==> config.mk <==
export PLATFORM = ihp-sg13g2
export DESIGN_NAME = mem_bus_arbiter
export DESIGN_NICKNAME = d
export VERILOG_FILES = /design/src/rtl/mem_bus_arbiter.sv
export SDC_FILE = /design/constraint.sdc
export NUM_CORES = 1
export LEC_CHECK = 0
export ABC_AREA = 1
export BUFFER_PORTS_ARGS = -buffer_cell sg13g2_buf_2
export CAP_MARGIN = 20
export CELL_PAD_IN_SITES_DETAIL_PLACEMENT = 1
export CELL_PAD_IN_SITES_GLOBAL_PLACEMENT = 2
export CORE_MARGIN = 24
export CORE_UTILIZATION = 30
export DETAILED_ROUTE_END_ITERATION = 10
export PLACE_DENSITY_LB_ADDON = 0.1
export SLEW_MARGIN = 40
export SYNTH_ARGS = -nofsm -noshare
export SYNTH_HDL_FRONTEND = slang
export SYNTH_SLANG_ARGS = --single-unit
export TNS_END_PERCENT = 20
==> constraint.sdc <==
create_clock -name clk -period 1.4 [get_ports clk]
set_input_delay 0.14 -clock clk [delete_from_list [all_inputs] [get_ports clk]]
set_output_delay 0.14 -clock clk [all_outputs]
set_load 0.05 [all_outputs]
==> src/rtl/mem_bus_arbiter.sv <==
// Two-requester round-robin arbiter and burst sequencer for the shared
// memory command bus. One requester owns the bus at a time. Each granted
// burst is issued as one registered en/wr/addr beat per clock.
module mem_bus_arbiter #(
    parameter int ADDR_W = 6,
    parameter int LEN_W  = 3
) (
    input  logic              clk,
    input  logic              rst,
    input  logic              req0,
    input  logic              wr0,
    input  logic [ADDR_W-1:0] addr0,
    input  logic [LEN_W-1:0]  len0,
    input  logic              req1,
    input  logic              wr1,
    input  logic [ADDR_W-1:0] addr1,
    input  logic [LEN_W-1:0]  len1,
    output logic              gnt0,
    output logic              gnt1,
    output logic              done0,
    output logic              done1,
    output logic              en,
    output logic              wr,
    output logic [ADDR_W-1:0] addr,
    output logic              busy
);

    typedef enum logic {
        IDLE  = 1'b0,
        BURST = 1'b1
    } state_t;

    state_t            state;
    logic              owner;       // requester that owns the current burst
    logic              last_gnt;    // requester granted most recently
    logic [LEN_W-1:0]  beats_left;  // beats still to issue after the current one

    logic              pick_vld;
    logic              pick;
    logic              sel_wr;
    logic [ADDR_W-1:0] sel_addr;
    logic [LEN_W-1:0]  sel_len;
    logic              last_beat;

    assign last_beat = (state == BURST) && (beats_left == '0);

    // Choose the next owner: in IDLE from any requester, on a last beat only
    // the other requester, so a finishing owner always sees an idle cycle.
    always_comb begin
        pick_vld = 1'b0;
        pick     = 1'b0;
        if (state == IDLE) begin
            if (req0 && req1) begin
                pick_vld = 1'b1;
                pick     = ~last_gnt;
            end else if (req0) begin
                pick_vld = 1'b1;
                pick     = 1'b0;
            end else if (req1) begin
                pick_vld = 1'b1;
                pick     = 1'b1;
            end
        end else if (last_beat) begin
            if (!owner && req1) begin
                pick_vld = 1'b1;
                pick     = 1'b1;
            end else if (owner && req0) begin
                pick_vld = 1'b1;
                pick     = 1'b0;
            end
        end
        sel_wr   = pick ? wr1   : wr0;
        sel_addr = pick ? addr1 : addr0;
        sel_len  = pick ? len1  : len0;
    end

    // Burst sequencer: latch the winner's command on grant, then step the
    // address once per beat and flag the final beat with done.
    always_ff @(posedge clk or posedge rst) begin
        if (rst) begin
            state      <= IDLE;
            owner      <= 1'b0;
            last_gnt   <= 1'b1;
            beats_left <= '0;
            gnt0       <= 1'b0;
            gnt1       <= 1'b0;
            done0      <= 1'b0;
            done1      <= 1'b0;
            en         <= 1'b0;
            wr         <= 1'b0;
            addr       <= '0;
            busy       <= 1'b0;
        end else if (pick_vld) begin
            state      <= BURST;
            owner      <= pick;
            last_gnt   <= pick;
            beats_left <= sel_len;
            gnt0       <= ~pick;
            gnt1       <= pick;
            done0      <= ~pick && (sel_len == '0);
            done1      <= pick && (sel_len == '0);
            en         <= 1'b1;
            wr         <= sel_wr;
            addr       <= sel_addr;
            busy       <= 1'b1;
        end else if ((state == BURST) && !last_beat) begin
            beats_left <= beats_left - LEN_W'(1);
            addr       <= addr + ADDR_W'(1);
            done0      <= ~owner && (beats_left == LEN_W'(1));
            done1      <= owner && (beats_left == LEN_W'(1));
        end else begin
            state      <= IDLE;
            beats_left <= '0;
            gnt0       <= 1'b0;
            gnt1       <= 1'b0;
            done0      <= 1'b0;
            done1      <= 1'b0;
            en         <= 1'b0;
            wr         <= 1'b0;
            addr       <= '0;
            busy       <= 1'b0;
        end
    end

endmodule

# After elaboration in Yosys (flattened, before gate mapping)
# Cells that the tools add are included.
# word_totals
regBits	17
input_bits	24
output_inout_bits	13
# op_classes
add_sub_neg	2
n_eq_ne	2
muxes	28
bitwise_logic	3
n_reduce_logical	13
# op_table
cell	count
2-to-1 mux 1 bit	22
2-to-1 mux 6 bit	3
logical AND 1 bit	9
2-to-1 mux 3 bit	3
adder 6 x 1 -> 6 bit, second input constant	1
zero test 3 bit	2
equality test 3 x 1 -> 1 bit, second input constant	1
inverter 1 bit	3
subtractor 3 x 1 -> 3 bit, second input constant	1
zero test 1 bit	2
!= test 2 bit, second input constant	1

# Depth between registers and ports, before layout
# Gate-level depths: netlist (run 1).
# depth
word_depth	9
ltp_mapped	9

# Worst setup path before layout (run 1)
# Ideal clock, no wire load.
# synth_path
path_type	flip-flop to flip-flop
from	register state
to	register wr
setup_ps	118
arrival_time_ps	1029
t_required_ps	1282
slack_ps	254
path_stages_with_launch	10
path_buffers	1
synth_period_minus_slack_ps	1146
cell_sequence	dfrbpq_1 > inv_2 > nor2_2 > nand3_1 > nand2_2 > buf_8 > nand2_2 > o21ai_1 > nand2_1 > nand2_1
# synth_between
elab_chain_len	5
word_cells_on_any_way	10
classes_between	eq/ne (1); mux (6); reduce/logical (3)
# synth_lines
item	line	text
start: declaration	33	state_t state;
start signal: assignment	81	state <= IDLE;
start signal: assignment	94	state <= BURST;
start signal: assignment	112	state <= IDLE;
logical AND 1 bit	45	assign last_beat = (state == BURST) && (beats_left == '0);
2-to-1 mux 1 bit	63	end else if (last_beat) begin
2-to-1 mux 1 bit	52	if (state == IDLE) begin
2-to-1 mux 1 bit	72	sel_wr = pick ? wr1 : wr0;
2-to-1 mux 1 bit	93	end else if (pick_vld) begin
end signal: assignment	103	wr <= sel_wr;
end: declaration	23	output logic wr,
# Parallel ways exist; a longest one is shown, timed or not.
# A chain may end at the register's enable or synchronous reset.

# Final worst setup path (run 1)
# layout_path
from	register state
to	register addr[3]
# layout_between
elab_chain_len	5
word_cells_on_any_way	10
classes_between	mux (7); reduce/logical (3)
# layout_lines
item	line	text
logical AND 1 bit	45	
2-to-1 mux 1 bit / zero test 1 bit (equally long branches)	63, 106	
2-to-1 mux 1 bit / logical AND 1 bit (equally long branches)	52, 106	
2-to-1 mux 6 bit (on tied branches)	73, 106	
2-to-1 mux 6 bit *	93	
end signal: assignment	104	addr <= sel_addr;
end signal: assignment	108	addr <= addr + ADDR_W'(1);
end: declaration	24	output logic [ADDR_W-1:0] addr,
# Mark *: on every way between the ends. The rest lies on a longest branch, timed or not.

==> run metrics, run 1 <==
status completed; die area 15500 um2; Metal4 WL post-DR 18 um; post-cts gate resize count 0; final design utilization 0.399; first-pass GRT wire length 6840 um; Final Non-Filler Cells 179; Worst Setup Slack, final 0.182 ns; CTS sink cnt 17; GRT Residual Overflow 0; CTS buffer count 5; MaxCap Viol Count 0; starting DRC count in detailed routing 45; CTS root buffer buf_4; worst min-delay path class input pin to async pin; Comb power frac 0.426; CTS tree built; crit path DAT 1.28 ns; YS warnings 1; Placer Congestion 0.479; internal reg-to-reg setup slack 0.18 ns; # setup viols final 0; Hold Buf Count CTS 0; power density over cell area 1070 nW/um2; min Tclk post-route 1.22 ns; Post-Place Cell Area 2100 um2; switching part of the total 0.383; wire length on Metal2 2570 um; setup bufs post-CTS 0; Final nets 202; LEAKAGE 194 nW; wirelength, routed 4300 um; Fin. Hold Viols 0; # IOs 37; Slew HR 0.898; # Taps 0; Final TNS setup 0 ns; Synth Register Bits 17; Die X 125 um; cell count after placement 171; largest net degree at the start of global routing 9; Clock Power Share 0.112; reg2reg path depth 9; synthesized net count 155; largest area contributor in the netlist dfrbpq_1; largest cells by area after synthesis dfrbpq_1 47%, nand2_1 14%, o21ai_1 6.7%, inv_1 6.5%, nand3_1 5.2%; area of the mapped netlist 1760 um2; Die Ht 125 um; clock buffer depth 2; Final period util 0.870; Worst-Skew Late Latency 0.19 ns; RSZ-0062 raised after global routing false; clock transition at the registers of the reported paths 0.04 ns; Syn Area/Cell 13.4 um2; Slew @ Worst Pin 0.256 ns; share of power burned in registers 0.462; Data required, critical path 1.47 ns; Final ANT Viol Nets 0; Vias 921; area grow syn2layout 24.2%; total chip power 2.34 mW; Net Sw Power 0.894 mW; max-fanout violation count 0; Critical Path Fanout Max 8; IO Port Bufs 36; Antenna Cells 0; Metal3 wire length 1710 um; row count 19; placed wire-length estimate 3590 um; fmax 0.821 GHz; post-synth cell types 18; Seq/Total Area, Yosys 0.473; vias per inst 5.15; Initial Util 0.321; wire per inst 24.0 um; Setup Skew 0.00779 ns; Final Max Slew Viols 0; drc violations 0; Initial DRT Pass Iterations 3; Cells after Synth 131; hold slack 0.177 ns; Peak VDD IR 9.43 mV; pre-CTS setup slack 0.185 ns; Placeable Area 5480 um2; cell area after layout 2190 um2; vias in the first global route 1060; CTS HTree Levels 2; fraction of final layout cells sized beyond drive strength 1 0.268; Pint 1.44 mW; area fraction of the dominant cell type after synthesis 0.473; Worst Setup Start Kind flip-flop; Critical Path End Type flip-flop; GRT Overall Usage 0.0404; Setup CP Type flip-flop to flip-flop; antenna violations before repair 0
-- cells in the mapped netlist --
master and n:
nand2_2 3, nand3_1 10, xnor2_1 1, nor2_1 6, buf_1 2, a21o_1 1
nand2b_1 8, o21ai_1 13, buf_8 1, nand3b_1 4, nand2_1 35, nor2_2 2
inv_1 21, nand4_1 2, a21oi_1 2, inv_2 2, buf_2 1, dfrbpq_1 17
-- flip-flops by register name, summed over array words and instances, names as in the netlist --
signal and cells:
addr 6, beats_left 3, done0 1, done1 1, gnt0 1, gnt1 1
last_gnt 1, owner 1, state 1, wr 1
-- path summary, 6_finish.rpt --
| kind | from | end |
|---|---|---|
| max in group asynchronous | rst | beats_left[1] |
| worst max-delay path | state | addr[3] |
| min in group clk | len1[0] | done1 |
| worst min-delay path | rst | addr[3] |
| worst min register to register | wr | wr |
| worst max register to register | state | addr[3] |
-- critical path, cell delays in order (launching register included) --
cell,delay (ns)
dfrbpq_1,0.23
inv_2,0.06
nor2_2,0.07
nand3_1,0.20
nand2_2,0.12
buf_1,0.18
nand2_1,0.09
o21ai_1,0.05
nand2_1,0.06
nand2_1,0.03
-- logic make-up after synthesis --
family                 count (synthesis)  share of synthesized area
buffers and inverters                 27                      0.100
flip-flops                            17                      0.473
AND/OR/NAND/NOR                       70                      0.334
XOR/XNOR                               1                    0.00825
AO/OA/AOI/OAI                         16                     0.0845
-- power by group through the flow --
stage | clock [mW] | combinational (mW) | sequential, mW
after floorplan | 0 | 0.506 | 1.30
after global placement | 0 | 1.01 | 1.08
after detailed placement | 0 | 1.01 | 1.09
after CTS | 0.270 | 1.02 | 1.08
after global routing | 0.292 | 1.12 | 1.10
final | 0.261 | 0.996 | 1.08
-- cells in the final DEF (no fill, tap or decap), drive strengths merged --
master | synthesis | layout
inv | 23 | 26
o21ai | 13 | 13
dfrbpq | 17 | 17
nand3 | 10 | 10
xnor2 | 1 | 1
buf | 4 | 49
nand4 | 2 | 2
a21oi | 2 | 2
a21o | 1 | 1
nor2 | 8 | 8
nand2b | 8 | 8
nand2 | 38 | 38
nand3b | 4 | 4
-- metal layers --
metal	vias up	share of wire	GRT usage
Metal2	404	0.60	0.106
Metal5	-	0	0
Metal1	513	-	-
Metal4	0	0.0042	0
Metal3	4	0.40	0.0604
-- area by class of cell --
cell class | instances | area (um2)
clock buffers | 5 | 72.6
clock inverters | 3 | 16.3
fillers | 432 | 3290
inverters | 23 | 129
multi-input cells | 87 | 751
flip-flops and latches | 17 | 833
repair buffers | 44 | 385
(Power assumes the default switching activity.)
==> run 2: changes to the inputs <==
Settings changed: PLACE_DENSITY set to 0.82, PLACE_DENSITY_LB_ADDON 0.1 to not set.
==> run metrics, run 2 (synthesis gave the netlist of run 1 again) <==
status completed; Final Non-Filler Cells 179; Initial Util 0.321; Initial DRT Pass Iterations 3; Crit-path slowest cell dfrbpq_1; Final Max Slew Viols 0; FF-to-FF End addr[5]; Placeable Area 5480 um2; crit-path most repeated cell nand2_1; Filler cells 424; # setup viols final 0; delay of the slowest critical-path stage 0.23 ns; Largest regs addr x6, beats_left x3; pre-CTS setup slack 0.189 ns; reg2reg start state; reg2reg path depth 9; CTS buffer count 5; MaxCap Viol Count 0; Fin. Hold Viols 0; Antenna Cells 0; antenna violations before repair 0; starting DRC count in detailed routing 57; Pint 1.44 mW; Slew @ Worst Pin 0.240 ns; switching part of the total 0.385; Final nets 202; # IOs 37; # Taps 0; vias in the first global route 1019; post-cts gate resize count 0; fmax 0.830 GHz; internal reg-to-reg setup slack 0.20 ns; IO Port Bufs 36; Largest Register addr; Comb power frac 0.427; CTS sink cnt 17; fraction of final layout cells sized beyond drive strength 1 0.268; Critical Path End Type flip-flop; FF/Latch Area 833 um2; most common cell after layout, fill and taps aside buf_2; Buf+Inv Stages, Crit Path 2; GRT Overall Usage 0.0382; Worst-Skew Late Latency 0.18 ns; CTS HTree Levels 2; area grow syn2layout 24.2%; power density over cell area 1070 nW/um2; row count 19; Worst Setup Slack, final 0.196 ns; Placer Congestion 0.501; Critical Path, Cell by Cell inv_2, nor2_2, nand3_1, nand2_2, buf_1, nand2_1, o21ai_1, nand2_1, nand2_1; CTS tree built; Slew HR 0.904; Setup CP Type flip-flop to flip-flop; GRT Residual Overflow 0; LEAKAGE 197 nW; setup bufs post-CTS 0; most frequent cells in the layout 36 x buf_2, 35 x nand2_1, 24 x inv_1, 17 x dfrbpq_1, 13 x o21ai_1; die area 15500 um2; max-fanout violation count 0; clock buffer depth 2; CTS root buffer buf_4; drc violations 0; Final period util 0.860; Die X 125 um; Critical Path Fanout Max 8; cell count after placement 171; Setup Skew 0.00320 ns; Peak VDD IR 8.08 mV; Vias 902; clock transition at the registers of the reported paths 0.04 ns; Clock Power Share 0.110; vias per inst 5.04; placed wire-length estimate 3560 um; wirelength, routed 4250 um; largest net degree at the start of global routing 9; Hold Buf Count CTS 0; max reg flops 6; RSZ-0062 raised after global routing false; Worst Setup Start Kind flip-flop; Data required, critical path 1.47 ns; Net Sw Power 0.903 mW; combined area of the multi-input logic cells 751 um2; Final ANT Viol Nets 0; share of power burned in registers 0.463; crit path DAT 1.27 ns; first-pass GRT wire length 6500 um; Final TNS setup 0 ns; CP delay by family, top simple AND/OR/NAND/NOR gates; min Tclk post-route 1.20 ns; wire per inst 23.8 um; Die Ht 125 um; total chip power 2.35 mW; worst min-delay path class input pin to async pin
-- run 2: stage by stage --
stage / hold WS [ns] / utilization / area (um2)
after floorplan: 0.279 / - / 1760
after global placement: 0.284 / 0.383 / 2100
after CTS: 0.176 / 0.399 / 2190
after detailed placement: 0.295 / 0.383 / 2100
final: 0.179 / 0.399 / 2190
after global routing: 0.177 / 0.399 / 2190
-- run 2: worst max-delay path by stage --
stage	from	to	slack, ns	cells after the start
after global routing	state	addr[5]	0.04	9
after global placement	state	addr[3]	0.27	9
after CTS	state	addr[5]	0.17	9
after floorplan	state	wr	0.25	9
after detailed placement	state	addr[5]	0.19	9
final	state	addr[5]	0.20	9
-- run 2: layout make-up --
type	instances	share of cell area
inverter	23	0.0589
timing repair buffer	44	0.176
clock buffer	5	0.0332
multi-input combinational	87	0.344
sequential	17	0.381
clock inverter	3	0.00747
-- run 2: per-layer routing --
metal	routed length [um]	vias to the layer above	track usage	share of wire
Metal5	0	-	0	0
Metal1	-	513	-	-
Metal3	1640	2	0.0563	0.39
Metal4	17	0	0	0.0040
Metal2	2590	387	0.102	0.61
-- run 2: power groups by stage --
stage | clock network [mW] | logic [mW] | registers, mW
after floorplan | 0 | 0.506 | 1.30
after global routing | 0.281 | 1.11 | 1.11
after global placement | 0 | 0.992 | 1.09
after CTS | 0.259 | 1.02 | 1.09
final | 0.257 | 1.00 | 1.09
after detailed placement | 0 | 1.01 | 1.09
==> run 3: changes to the inputs <==
Settings changed: BUFFER_PORTS_ARGS -buffer_cell sg13g2_buf_2 to not set, CORE_UTILIZATION 30 to 38, DONT_BUFFER_PORTS set to 1, PLACE_DENSITY 0.82 to 0.84.
Clock period 1.4 ns to 1.5 ns, I/O delays scaled along.
==> run metrics, run 3 (synthesis gave the netlist of run 1 again) <==
die area 13500 um2; area grow syn2layout 4.95%; setup bufs post-CTS 0; Setup CP Type flip-flop to flip-flop; IO Port Bufs 0; Final Max Slew Viols 0; most frequent cells in the layout 35 x nand2_1, 24 x inv_1, 17 x dfrbpq_1, 13 x o21ai_1; largest net degree at the start of global routing 9; Worst Setup Start Kind flip-flop; worst min-delay path class input pin to async pin; CTS tree built; crit path DAT 1.34 ns; status completed; Die Ht 116 um; GRT Residual Overflow 0; RSZ-0062 raised after global routing false; wire per inst 27.3 um; clock buffer depth 2; starting DRC count in detailed routing 55; antenna violations before repair 0; row count 17; Antenna Cells 0; Data required, critical path 1.58 ns; Vias 796; Final ANT Viol Nets 0; internal reg-to-reg setup slack 0.24 ns; first-pass GRT wire length 6200 um; vias in the first global route 903; Final period util 0.841; most common cell after layout, fill and taps aside nand2_1; # Taps 0; power density over cell area 1090 nW/um2; CTS root buffer buf_2; Die X 116 um; # IOs 37; wirelength, routed 3960 um; Largest regs addr x6, beats_left x3; final design utilization 0.425; GRT Overall Usage 0.0433; CTS HTree Levels 2; min Tclk post-route 1.26 ns; placed wire-length estimate 3320 um; drc violations 0; Fin. Hold Viols 0; Largest Register addr; reg2reg path depth 9; Initial Util 0.405; Setup Skew 0.00630 ns; post-cts gate resize count 0; Initial DRT Pass Iterations 4; Critical Path Fanout Max 8; # setup viols final 0; Slew @ Worst Pin 0.423 ns; Slew HR 0.831; FF-to-FF End addr[2]; fmax 0.793 GHz; vias per inst 5.49; MaxCap Viol Count 0; Placeable Area 4350 um2; Placer Congestion 0.493; LEAKAGE 146 nW; CTS buffer count 5; reg2reg start state; Hold Buf Count CTS 0; Critical Path End Type flip-flop; Final nets 168; CTS sink cnt 17; fraction of final layout cells sized beyond drive strength 1 0.0828; Worst-Skew Late Latency 0.20 ns; Peak VDD IR 9.77 mV; clock transition at the registers of the reported paths 0.06 ns; Final TNS setup 0 ns; max reg flops 6; max-fanout violation count 0
==> run 3: cell types whose count changed in the layout (fill, tap and decap cells not counted) <==
cell | previous run | this run
buf_1 | 8 | 10
buf_4 | 5 | 0
buf_2 | 36 | 5
==> run 3: area by class of cell <==
cell class / count / area (um2)
flip-flops and latches: 17 / 833
clock inverters: 3 / 16.3
fillers: 347 / 2500
multi-input cells: 87 / 751
inverters: 23 / 129
repair buffers: 10 / 72.6
clock buffers: 5 / 45.4
==> run 3: per-layer routing <==
layer | GRT usage | wire (um) | share of wire
Metal2 | 0.118 | 2340 | 0.59
Metal4 | 0 | 14 | 0.0035
Metal3 | 0.0619 | 1610 | 0.41
Metal5 | 0 | 0 | 0
==> run 3: critical path: stages (launching register included) <==
cell      delay, ns
dfrbpq_1       0.24
inv_2          0.06
nor2_2         0.07
nand3_1        0.21
nand2_2        0.12
buf_1          0.19
nand2_1        0.09
o21ai_1        0.06
nand2_1        0.07
nand2_1        0.04
==> run 3: where the power goes <==
part / switching, mW / internal [mW]
registers: 0.241 / 0.910
clock network: 0.109 / 0.0722
logic: 0.467 / 0.220
==> run 3: how the worst max path moves through the flow <==
stage / end / startpoint / cells past startpoint / slack [ns]
2_1_floorplan: wr / state / 9 / 0.35
3_3_place_gp: addr[3] / state / 9 / 0.25
3_5_place_dp: addr[5] / state / 9 / 0.25
4_1_cts: addr[5] / state / 9 / 0.22
5_1_grt: addr[3] / state / 9 / 0.07
6_report: addr[2] / state / 9 / 0.24
==> run 3: metrics by stage <==
| stage | area (um2) | hold WS [ns] | setup WS [ns] | std cells | power (mW) |
|---|---|---|---|---|---|
| CTS | 1850 | 0.110 | 0.224 | 145 | 2.05 |
| global placement | 1790 | 0.302 | 0.253 | 137 | 1.83 |
| floorplan | 1760 | 0.279 | 0.354 | 131 | 1.69 |
| global route | 1850 | 0.0944 | 0.0650 | 145 | 2.17 |
| detailed placement | 1790 | 0.322 | 0.249 | 137 | 1.87 |
| finish | 1850 | 0.113 | 0.239 | 145 | 2.02 |
